==> src/rtl/seg_pkg.sv <==
// ============================================================================
// Module  : seg_pkg
// Brief   : Shared constants and FSM encoding for the sequential BCD converter.
// Revision: 1.0 - initial release
// ============================================================================
`default_nettype none

package seg_pkg;

  localparam int BIN_W_DEF        = 32;
  localparam int DIGITS_DEF       = 8;
  // Two spare accumulator digits hold the part of a 32-bit value above 10^8.
  localparam int ACC_EXTRA_DIGITS = 2;
  localparam int ITERS            = BIN_W_DEF;

  typedef enum logic [1:0] {
    ST_IDLE  = 2'd0,
    ST_SHIFT = 2'd1,
    ST_DONE  = 2'd2
  } state_e;

endpackage

`default_nettype wire

==> src/rtl/bcd_digit_adj.sv <==
// ============================================================================
// Module  : bcd_digit_adj
// Brief   : Double-dabble correction for one BCD digit (add 3 when >= 5).
// Revision: 1.0 - initial release
// ============================================================================
`default_nettype none

module bcd_digit_adj (
  input  logic [3:0] digit_i,
  output logic [3:0] digit_o
);

  assign digit_o = (digit_i >= 4'd5) ? digit_i + 4'd3 : digit_i;

endmodule

`default_nettype wire

==> src/rtl/bin2bcd_seq.sv <==
// ============================================================================
// Module  : bin2bcd_seq
// Brief   : Sequential double-dabble binary to packed BCD converter.
// Revision: 1.0 - initial release
// ============================================================================
`default_nettype none

module bin2bcd_seq
  import seg_pkg::*;
#(
  parameter int BIN_W  = BIN_W_DEF,
  parameter int DIGITS = DIGITS_DEF
) (
  input  logic                  clk,
  input  logic                  rstn,
  input  logic                  in_valid,
  output logic                  in_ready,
  input  logic [BIN_W-1:0]      bin,
  output logic                  out_valid,
  output logic [4*DIGITS-1:0]   bcd,
  output logic                  overflow,
  output logic                  busy
);

  localparam int ACC_D  = DIGITS + ACC_EXTRA_DIGITS;
  localparam int ACC_W  = 4 * ACC_D;
  localparam int N_ITER = ITERS + (BIN_W - BIN_W_DEF);
  localparam int CNT_W  = (N_ITER > 1) ? $clog2(N_ITER) : 1;

  state_e               state_q, state_d;
  logic [BIN_W-1:0]     sr_q, sr_d;
  logic [ACC_W-1:0]     acc_q, acc_d, acc_adj;
  logic [CNT_W-1:0]     cnt_q, cnt_d;
  logic [4*DIGITS-1:0]  bcd_q, bcd_d;
  logic                 ovf_q, ovf_d;
  logic                 vld_q, vld_d;

  for (genvar g = 0; g < ACC_D; g++) begin : g_adj
    bcd_digit_adj u_adj (
      .digit_i (acc_q[4*g +: 4]),
      .digit_o (acc_adj[4*g +: 4])
    );
  end

  always_ff @(posedge clk or negedge rstn) begin
    if (!rstn) begin
      state_q <= ST_IDLE;
      sr_q    <= '0;
      acc_q   <= '0;
      cnt_q   <= '0;
      bcd_q   <= '0;
      ovf_q   <= 1'b0;
      vld_q   <= 1'b0;
    end else begin
      state_q <= state_d;
      sr_q    <= sr_d;
      acc_q   <= acc_d;
      cnt_q   <= cnt_d;
      bcd_q   <= bcd_d;
      ovf_q   <= ovf_d;
      vld_q   <= vld_d;
    end
  end

  always_comb begin
    state_d  = state_q;
    sr_d     = sr_q;
    acc_d    = acc_q;
    cnt_d    = cnt_q;
    bcd_d    = bcd_q;
    ovf_d    = ovf_q;
    vld_d    = 1'b0;
    in_ready = 1'b0;
    busy     = 1'b0;
    case (state_q)
      ST_IDLE: begin
        in_ready = 1'b1;
        if (in_valid) begin
          sr_d    = bin;
          acc_d   = '0;
          cnt_d   = '0;
          state_d = ST_SHIFT;
        end
      end
      ST_SHIFT: begin
        busy          = 1'b1;
        {acc_d, sr_d} = {acc_adj, sr_q} << 1;
        if (cnt_q == CNT_W'(N_ITER - 1)) begin
          cnt_d   = '0;
          state_d = ST_DONE;
        end else begin
          cnt_d = cnt_q + CNT_W'(1);
        end
      end
      ST_DONE: begin
        busy    = 1'b1;
        bcd_d   = acc_q[4*DIGITS-1:0];
        // Any nonzero digit above the visible ones means the value did not fit.
        ovf_d   = |acc_q[ACC_W-1:4*DIGITS];
        vld_d   = 1'b1;
        state_d = ST_IDLE;
      end
      default: state_d = ST_IDLE;
    endcase
  end

  assign out_valid = vld_q;
  assign bcd       = bcd_q;
  assign overflow  = ovf_q;

endmodule

`default_nettype wire
==> config.mk <==
export PLATFORM = ihp-sg13g2
export DESIGN_NAME = bin2bcd_seq
export DESIGN_NICKNAME = d
export VERILOG_FILES = /design/src/rtl/seg_pkg.sv /design/src/rtl/bcd_digit_adj.sv /design/src/rtl/bin2bcd_seq.sv
export SDC_FILE = /design/constraint.sdc
export NUM_CORES = 1
export LEC_CHECK = 0
export ABC_CLOCK_PERIOD_IN_PS = 2100
export BUFFER_PORTS_ARGS = -buffer_cell sg13g2_buf_2
export CAP_MARGIN = 15
export CORE_ASPECT_RATIO = 0.5
export CORE_MARGIN = 22
export CORE_UTILIZATION = 25
export CTS_CLUSTER_SIZE = 6
export DETAILED_ROUTE_END_ITERATION = 10
export GPL_ROUTABILITY_DRIVEN = 0
export MAX_ROUTING_LAYER = Metal4
export PLACE_DENSITY = 0.49
export SLEW_MARGIN = 30
export SYNTH_ARGS = -nofsm -noshare
export SYNTH_HDL_FRONTEND = slang
export SYNTH_SLANG_ARGS = --single-unit
==> constraint.sdc <==
create_clock -name clk -period 2.1 [get_ports clk]
set_input_delay 0.21 -clock clk [delete_from_list [all_inputs] [get_ports clk]]
set_output_delay 0.21 -clock clk [all_outputs]
set_load 0.02 [all_outputs]
After elaboration in Yosys (flattened, before gate mapping)
Index checks and enable logic that the tools add are counted.
{"block": "classes", "add_sub_neg": 11, "magnitude_cmp": 10, "eq_ne": 5, "n_mux": 23, "n_reduce_logical": 6}
{"op": "40-bit case mux with 2 select lines", "n": 1}
{"op": "32-bit case mux with 2 select lines", "n": 1}
{"op": "4-bit by 3-bit >= comparator with 1-bit output, second input constant", "n": 10}
{"op": "40-bit two-way mux", "n": 1}
{"op": "4-bit by 2-bit adder with 4-bit output, second input constant", "n": 9}
{"op": "4-bit two-way mux", "n": 9}
{"op": "32-bit two-way mux", "n": 1}
{"op": "5-bit two-way mux", "n": 2}
{"op": "5-bit case mux with 2 select lines", "n": 1}
{"op": "8-bit OR reduction", "n": 1}
{"op": "5-bit by 1-bit adder with 5-bit output, second input constant", "n": 1}
{"op": "5-bit equality test, second input constant", "n": 1}
{"op": "2-bit two-way mux", "n": 2}
{"op": "2-bit inequality test, second input constant", "n": 2}
{"op": "2-bit case mux with 2 select lines", "n": 1}
{"op": "2-bit AND reduction", "n": 2}
{"op": "3-bit by 2-bit adder with 3-bit output, second input constant", "n": 1}
{"op": "1-bit two-way mux", "n": 3}
{"op": "3-bit two-way mux", "n": 1}
{"op": "2-bit by 1-bit equality test with 1-bit output, second input constant", "n": 1}
{"op": "2-bit equality test, second input constant", "n": 1}
{"op": "2-bit zero test", "n": 1}
{"op": "2-bit nonzero test", "n": 1}
{"op": "2-bit OR reduction", "n": 1}
{"block": "totals", "reg_bits": 113, "in_bits": 35, "out_inout_bits": 36, "wordCells": 62}

Depth between registers and ports, before layout
Gate-level depths: netlist of run 1.
{"block": "logic_depth", "depth_word": 3, "depth_mapped": 7}

Hierarchy
A second synthesis of run 1 with hierarchy kept.
{"block": "hier_totals", "cells_unflattened": 483, "hier_area_um2": 10270.9}
{"module": "bin2bcd_seq", "n_inst": 1, "cells_each": 353, "area_each_um2": 8837.9, "seq_area_each_um2": 5535.7}
{"module": "bcd_digit_adj", "n_inst": 10, "cells_each": 13, "area_each_um2": 143.3, "seq_area_each_um2": 0.0}

Worst setup path after synthesis of run 1
Ideal clock, no wire load.
{"block": "synth_path", "kind": "register to output", "start": "register state_q[0]", "end": "output busy", "arrival_time_ns": 0.728, "slack_ns": 1.162, "path_stages_with_launch": 6, "n_path_buf": 3, "path_cell_list": "dfrbpq_1 buf_16 nand2b_1 buf_2 buf_2 nand2_1"}
{"block": "synth_between", "elab_chain_len": 3}
{"item": "start: declaration", "line_no": "bin2bcd_seq.sv:30", "source": "state_e state_q, state_d;"}
{"item": "start signal: assignment", "line_no": "bin2bcd_seq.sv:55", "source": "state_q <= state_d;"}
{"item": "2-bit by 1-bit equality test with 1-bit output or 2-bit equality test (tied branches)", "line_no": "bin2bcd_seq.sv:75", "source": "case (state_q)"}
{"item": "2-bit OR reduction (no source line) (*)"}
{"item": "1-bit two-way mux (*)", "line_no": "bin2bcd_seq.sv:75"}
{"item": "end: declaration", "line_no": "bin2bcd_seq.sv:22", "source": "output logic busy"}
Mark *: on every way between the ends. The rest lies on a longest branch, timed or not.

Worst setup path after layout of run 1
Same ends and word-level chain as after synthesis.

==> results.sh, run 1 <==
export IMPL_ys_ff_latch=113
export IMPL_well_tap_count=0
export IMPL_crit_chain="buf_1 > nand2b_1 > buf_1 > nand2_1 > buf_2"
export IMPL_drv_slew=0
export IMPL_seq_power_share_pct=40.8
export IMPL_crit_cells=5
export IMPL_viasPerCell=5.88
export IMPL_cts_resized=0
export IMPL_core_area_um2=40200
export IMPL_critical_path_top_delay_family="buffers and inverters"
export IMPL_gr_usage_metal4_pct=0
export IMPL_cts_tree="done"
export IMPL_area_growth_pct=25.1
export IMPL_h_tree_depth=5
export IMPL_numClockSinks=113
export IMPL_drt_iter0_markers=179
export IMPL_antenna_cells=0
export IMPL_ant_nets=0
export IMPL_cts_root_buf="buf_16"
export IMPL_grt_max_degree=17
export IMPL_syn_inst=563
export IMPL_syn_area_um2=10300
export IMPL_num_rows=37
export IMPL_holdWs_ns=0.135
export IMPL_cts_buffers=49
export IMPL_die_w_um=332
export IMPL_grtUsageTotal_pct=5.63
export IMPL_grt_pass1_vias=4460
export IMPL_required_ns=1.89
export IMPL_peakVddDrop_mv=6.02
export IMPL_grt_busiest_layer="Metal2"
export IMPL_tns_ns=0
export IMPL_postCtsHoldBufs=0
export IMPL_ys_warn_count=1
export IMPL_drive_gt1_share_pct=19.5
export IMPL_cp_end_kind="primary output"
export IMPL_cts_buffer_depth=3
export IMPL_die_area_um2=62300
export IMPL_leakagePower_nw=1810
export IMPL_reg2reg_depth=8
export IMPL_rrSetupSlack_ns=0.67
export IMPL_drc=0
export IMPL_rr_endpoint="sr_q[31]$_DFFE_PN0P_"
export IMPL_p_comb_share_pct=16.8
export IMPL_syn_nets=598
export IMPL_finalHoldViolations=0
export IMPL_globalRoutemetal3Util_pct=6.26
export IMPL_holdCritPathClass="input pin to flop"
export IMPL_setup_worst_path_end="busy"
export IMPL_grt_use_metal2_pct=10.5
export IMPL_slowest_delay_ns=0.24
export IMPL_antenna_found_initial=0
export IMPL_drv_cap=0
export IMPL_hpwl_um=13500
export IMPL_yosys_top_cells_count="dfrbpq_1, o21ai_1, nand2_1"
export IMPL_yosysMostFrequentCell="dfrbpq_1"
export IMPL_violations="fanout limit"
export IMPL_start_util_pct=25.7
export IMPL_arrival_ns=1.26
export IMPL_skew_ns=0.00471
export IMPL_ys_seq_area_share_pct=53.5
export IMPL_crit_path_max_fanout=7
export IMPL_r2r_start="state_q[0]$_DFFE_PN0P_"
export IMPL_grt_setup_unrepaired="false"
export IMPL_critPathSlowestCell="dfrbpq_1"
export IMPL_cp_common_cell="buf_1"
export IMPL_avgRoutedWirePerCell_um=26.0
export IMPL_finalWirelength_um=18800
export IMPL_finalNetCount=746
export IMPL_fanout_violations=1
export IMPL_synth_top_area_share_pct=53.5
export IMPL_synth_distinct_cells=26
export IMPL_fin_crit_ns=1.47
export IMPL_ios=71
export IMPL_sw_frac_of_total_pct=23.2
export IMPL_via_count=4259
export IMPL_hp_start="bin[25]"
export IMPL_pwr_share_clk_pct=42.4
export IMPL_powerDensity_nw_per_um2=815
export IMPL_port_buffers=70
export IMPL_timing_fmax_mhz=680
export IMPL_gr_total_overflow=0
export IMPL_status="complete, but fails checks"
export IMPL_yosysTopAreaCell="dfrbpq_1"
export IMPL_startpoint="state_q[0]$_DFFE_PN0P_"
export IMPL_cp_buffers_inverters=3
export IMPL_setup_viol=0
export IMPL_dr_pass1_iters=4
export IMPL_slew_headroom_pct=84.3
export IMPL_clkTransAtPathRegs_ns=0.02
export IMPL_period_share_pct=70.0
export IMPL_postCtsSetupBuffers=0
export IMPL_path_class="flop to primary output"
export IMPL_worstMarginPinSlew_ns=0.394
export IMPL_internal_power_mw=8.10
export IMPL_power_switching_mw=2.45
export IMPL_clock_latency_ns=0.28
export IMPL_synthFlopType="dfrbpq_1"
export IMPL_die_h_um=188
export IMPL_start_kind="flop"
export IMPL_grt_pass1_wl_um=30000
export IMPL_syn_mean_instance_area_um2=18.4
export IMPL_ys_top_cells_by_area="dfrbpq_1, o21ai_1, mux2_1, a21oi_1, nand2_1"
-- cell families (layout without fill, tap and decap cells) --
group	after synthesis	after routing	synth area share, %
AND/OR/NAND/NOR	186	186	16.0
AO/OA/AOI/OAI	158	158	14.4
flip-flops	113	113	53.5
buffers and inverters	68	229	9.67
multiplexers	29	29	5.09
XOR/XNOR	9	9	1.26
-- routing by layer --
layer,up-vias,wire length [µm]
Metal3,41,7830
Metal4,0,222
Metal1,2318,-
Metal2,1900,10800
Metal5,-,0
-- cell type report --
| cell class | instances | area, µm² |
|---|---|---|
| timing repair buffer | 141 | 1160 |
| fill | 2603 | 27300 |
| clock inverter | 15 | 81.6 |
| multi-input combinational | 382 | 3810 |
| inverter | 24 | 132 |
| sequential | 113 | 5540 |
| clock buffer | 49 | 2220 |
-- worst min-delay path: stages --
cell and delay [ns]:
buf_2 0.06, a21oi_1 0.07, o21ai_1 0.05
-- state kept, by name, indices dropped and copies added, names as in the netlist --
signal,count
cnt_q,5
bcd,32
sr_q,32
out_valid,1
state_q,2
overflow,1
acc_q,40
-- stage by stage --
stage / util (%) / power [mW] / worst slack [ns] / std cells / instance area, µm²
2_1_floorplan: - / 5.89 / 1.16 / 563 / 10300
3_3_place_gp: 26.4 / 6.08 / 0.672 / 660 / 10600
3_5_place_dp: 26.4 / 6.11 / 0.659 / 660 / 10600
4_1_cts: 32.2 / 10.6 / 0.556 / 724 / 12900
5_1_grt: 32.2 / 11.0 / 0.493 / 724 / 12900
6_report: 32.2 / 10.5 / 0.629 / 724 / 12900
-- cell usage in the layout (no fill, tap or decap), types with 12 or more instances in the layout --
master / instances
a21oi_1: 52
a22oi_1: 16
and2_1: 33
buf_1: 68
buf_16: 49
buf_2: 73
dfrbpq_1: 113
inv_1: 38
mux2_1: 29
nand2_1: 63
nand2b_1: 19
nand3_1: 12
nor2_1: 28
nor3_2: 17
o21ai_1: 81
-- how the worst min path moves through the flow --
| stage | end | slack (ns) | depth (start not counted) |
|---|---|---|---|
| finish | sr_q[25]$_DFFE_PN0P_ | 0.14 | 3 |
| global placement | sr_q[30]$_DFFE_PN0P_ | 0.27 | 2 |
| floorplan | sr_q[10]$_DFFE_PN0P_ | 0.26 | 2 |
| global route | sr_q[18]$_DFFE_PN0P_ | 0.11 | 3 |
| detailed placement | sr_q[11]$_DFFE_PN0P_ | 0.27 | 2 |
| CTS | sr_q[25]$_DFFE_PN0P_ | 0.11 | 3 |
-- power groups by stage --
stage | clock (mW) | combinational (mW) | sequential (mW)
6_report | 4.47 | 1.77 | 4.30
5_1_grt | 4.65 | 2.02 | 4.38
4_1_cts | 4.52 | 1.80 | 4.31
3_5_place_dp | 0 | 1.78 | 4.33
3_3_place_gp | 0 | 1.76 | 4.32
2_1_floorplan | 0 | 1.72 | 4.17
(Power assumes the default switching activity.)
==> inputs of run 2 (changes only) <==
--- a/config.mk
+++ b/config.mk
@@ -5,7 +5,7 @@
 export SDC_FILE = /design/constraint.sdc
 export NUM_CORES = 1
 export LEC_CHECK = 0
-export ABC_CLOCK_PERIOD_IN_PS = 2100
+export ABC_CLOCK_PERIOD_IN_PS = 1350
 export BUFFER_PORTS_ARGS = -buffer_cell sg13g2_buf_2
 export CAP_MARGIN = 15
 export CORE_ASPECT_RATIO = 0.5
@@ -15,7 +15,7 @@
 export DETAILED_ROUTE_END_ITERATION = 10
 export GPL_ROUTABILITY_DRIVEN = 0
 export MAX_ROUTING_LAYER = Metal4
-export PLACE_DENSITY = 0.49
+export PLACE_DENSITY = 0.5
 export SLEW_MARGIN = 30
 export SYNTH_ARGS = -nofsm -noshare
 export SYNTH_HDL_FRONTEND = slang
==> constraint.sdc (replaced) <==
create_clock -name clk -period 1.35 [get_ports clk]
set_input_delay 0.135 -clock clk [delete_from_list [all_inputs] [get_ports clk]]
set_output_delay 0.135 -clock clk [all_outputs]
set_load 0.02 [all_outputs]
==> run 2 against run 1 <==
Combinational power up 62%. The flow still finishes with violations (fanout limit). First-iteration DRC count up 2.2%. Register-to-register slack worse by 0.43 ns. Highest routed layer unchanged. Clock skew up 0.015 ns. Routed wire length up 3.0%. Critical endpoint unchanged. Setup slack worse by 0.50 ns. Sequential power up 56%. Die area unchanged. Core utilization up 0.37 points. Sequential share of layout area down 0.46 points.
==> results.sh, run 2 (synthesized netlist as in run 1, its figures left out) <==
export IMPL_status="complete, but fails checks"
export IMPL_violations="fanout limit"
export IMPL_powerDensity_nw_per_um2=1260
export IMPL_ant_nets=0
export IMPL_largest_register_ffs=40
export IMPL_finalWirelength_um=19400
export IMPL_holdCritPathClass="input pin to flop"
export IMPL_rrSetupSlack_ns=0.24
export IMPL_sw_frac_of_total_pct=23.4
export IMPL_postCtsSetupBuffers=0
export IMPL_postCtsHoldBufs=0
export IMPL_rr_endpoint="sr_q[27]$_DFFE_PN0P_"
export IMPL_worstMarginPinSlew_ns=0.234
export IMPL_slew_headroom_pct=90.7
export IMPL_numClockSinks=113
export IMPL_ios=71
export IMPL_well_tap_count=0
export IMPL_cts_tree="done"
export IMPL_period_share_pct=90.5
export IMPL_setup_viol=0
export IMPL_start_kind="flop"
export IMPL_cp_end_kind="primary output"
export IMPL_die_h_um=188
export IMPL_seq_power_share_pct=40.6
export IMPL_core_area_um2=40200
export IMPL_via_count=4212
export IMPL_power_switching_mw=3.86
export IMPL_internal_power_mw=12.7
export IMPL_required_ns=1.22
export IMPL_grt_pass1_vias=4527
export IMPL_avgRoutedWirePerCell_um=26.5
export IMPL_h_tree_depth=5
export IMPL_grt_setup_unrepaired="false"
export IMPL_tns_ns=0
export IMPL_final_cell_mix="dfrbpq_1, buf_2, o21ai_1, nand2_1, buf_1"
export IMPL_viasPerCell=5.76
export IMPL_clock_latency_ns=0.29
export IMPL_setup_ws_ns=0.129
export IMPL_drt_iter0_markers=183
export IMPL_pwr_share_clk_pct=42.1
export IMPL_die_area_um2=62300
export IMPL_place_ws_ns=0.178
export IMPL_fanout_violations=1
export IMPL_cts_buffer_depth=3
export IMPL_timing_fmax_mhz=819
export IMPL_die_w_um=332
export IMPL_peakVddDrop_mv=14.4
export IMPL_largest_register="acc_q"
export IMPL_reg2reg_depth=6
export IMPL_arrival_ns=1.09
export IMPL_fin_crit_ns=1.22
export IMPL_worstHoldEndpoint="sr_q[5]$_DFFE_PN0P_"
export IMPL_dr_pass1_iters=4
export IMPL_gr_total_overflow=0
export IMPL_port_buffers=70
export IMPL_num_rows=37
export IMPL_min_path_cells=3
export IMPL_drv_slew=0
export IMPL_leakagePower_nw=1800
export IMPL_antenna_cells=0
export IMPL_area_growth_pct=26.5
export IMPL_grt_pass1_wl_um=31100
export IMPL_cts_buffers=49
export IMPL_hp_start="bin[5]"
export IMPL_finalHoldViolations=0
export IMPL_final_area_um2=13100
export IMPL_finalNetCount=753
export IMPL_grt_max_degree=17
export IMPL_final_common_cell="dfrbpq_1"
export IMPL_clkTransAtPathRegs_ns=0.02
export IMPL_r2r_start="state_q[0]$_DFFE_PN0P_"
export IMPL_hpwl_um=13900
export IMPL_crit_path_max_fanout=8
export IMPL_drv_cap=0
export IMPL_path_class="flop to primary output"
export IMPL_drc=0
export IMPL_antenna_found_initial=0
export IMPL_start_util_pct=25.7
export IMPL_cts_root_buf="buf_16"
export IMPL_place_area_um2=10800
export IMPL_p_comb_share_pct=17.3
export IMPL_grtUsageTotal_pct=5.86
export IMPL_drive_gt1_share_pct=22.4
export IMPL_skew_ns=0.0193
-- run 2: cell types whose count changed in the layout (fill, tap and decap cells not counted), moves of 2 or more --
cell	previous run	this run
buf_1	68	55
buf_2	73	88
buf_4	0	2
buf_8	0	3
dfrbpq_1	113	111
dfrbpq_2	0	2
-- run 2: final cells by class --
cell class / count / area (µm²)
sequential: 113 / 5540
clock inverter: 15 / 81.6
multi-input combinational: 382 / 3810
clock buffer: 49 / 2220
timing repair buffer: 148 / 1300
fill: 2596 / 27100
inverter: 24 / 132
-- run 2: how the worst max path moves through the flow --
stage                            from                    end  slack [ns]  depth (start not counted)
2_1_floorplan  state_q[0]$_DFFE_PN0P_   sr_q[13]$_DFFE_PN0P_        0.48                          6
3_3_place_gp   state_q[0]$_DFFE_PN0P_   sr_q[25]$_DFFE_PN0P_        0.20                          6
3_5_place_dp   state_q[0]$_DFFE_PN0P_  acc_q[15]$_DFFE_PN0P_        0.18                          7
4_1_cts        state_q[0]$_DFFE_PN0P_                   busy        0.02                          6
5_1_grt        state_q[0]$_DFFE_PN0P_                   busy       0.003                          6
6_report       state_q[1]$_DFFE_PN0P_                   busy        0.13                          6
-- run 2: power by group through the flow --
stage	Combinational, mW	Clock, mW	Sequential, mW
floorplan	2.68	0	6.48
global placement	2.81	0	6.72
detailed placement	2.86	0	6.73
CTS	2.89	7.03	6.71
global route	3.25	7.23	6.82
finish	2.86	6.96	6.70
-- run 2: worst max-delay path: stages, from the launching register on --
cell,delay [ns]
dfrbpq_2,0.23
buf_1,0.10
nand2b_1,0.10
buf_8,0.12
buf_2,0.11
nand2_1,0.05
buf_2,0.10
-- run 2: metal layers --
layer | GRT usage [%] | routed length, µm
Metal2 | 10.8 | 11400
Metal3 | 6.53 | 7970
Metal4 | 0 | 85
Metal5 | - | 0
-- run 2: repair_timing --
| item | in CTS | in global routing |
|---|---|---|
| endpoints found under the hold margin | 0 | 0 |
| resized for setup | 4 | 2 |
| setup endpoints to repair | 1 | 1 |
-- run 2: metrics by stage --
stage / instances / hold slack (ns) / utilization [%] / total power [mW]
finish: 731 / 0.0645 / 32.5 / 16.5
detailed placement: 667 / 0.275 / 26.8 / 9.59
global placement: 667 / 0.272 / 26.8 / 9.53
global route: 731 / 0.0313 / 32.5 / 17.3
CTS: 731 / 0.0280 / 32.5 / 16.6
floorplan: 563 / 0.232 / - / 9.16
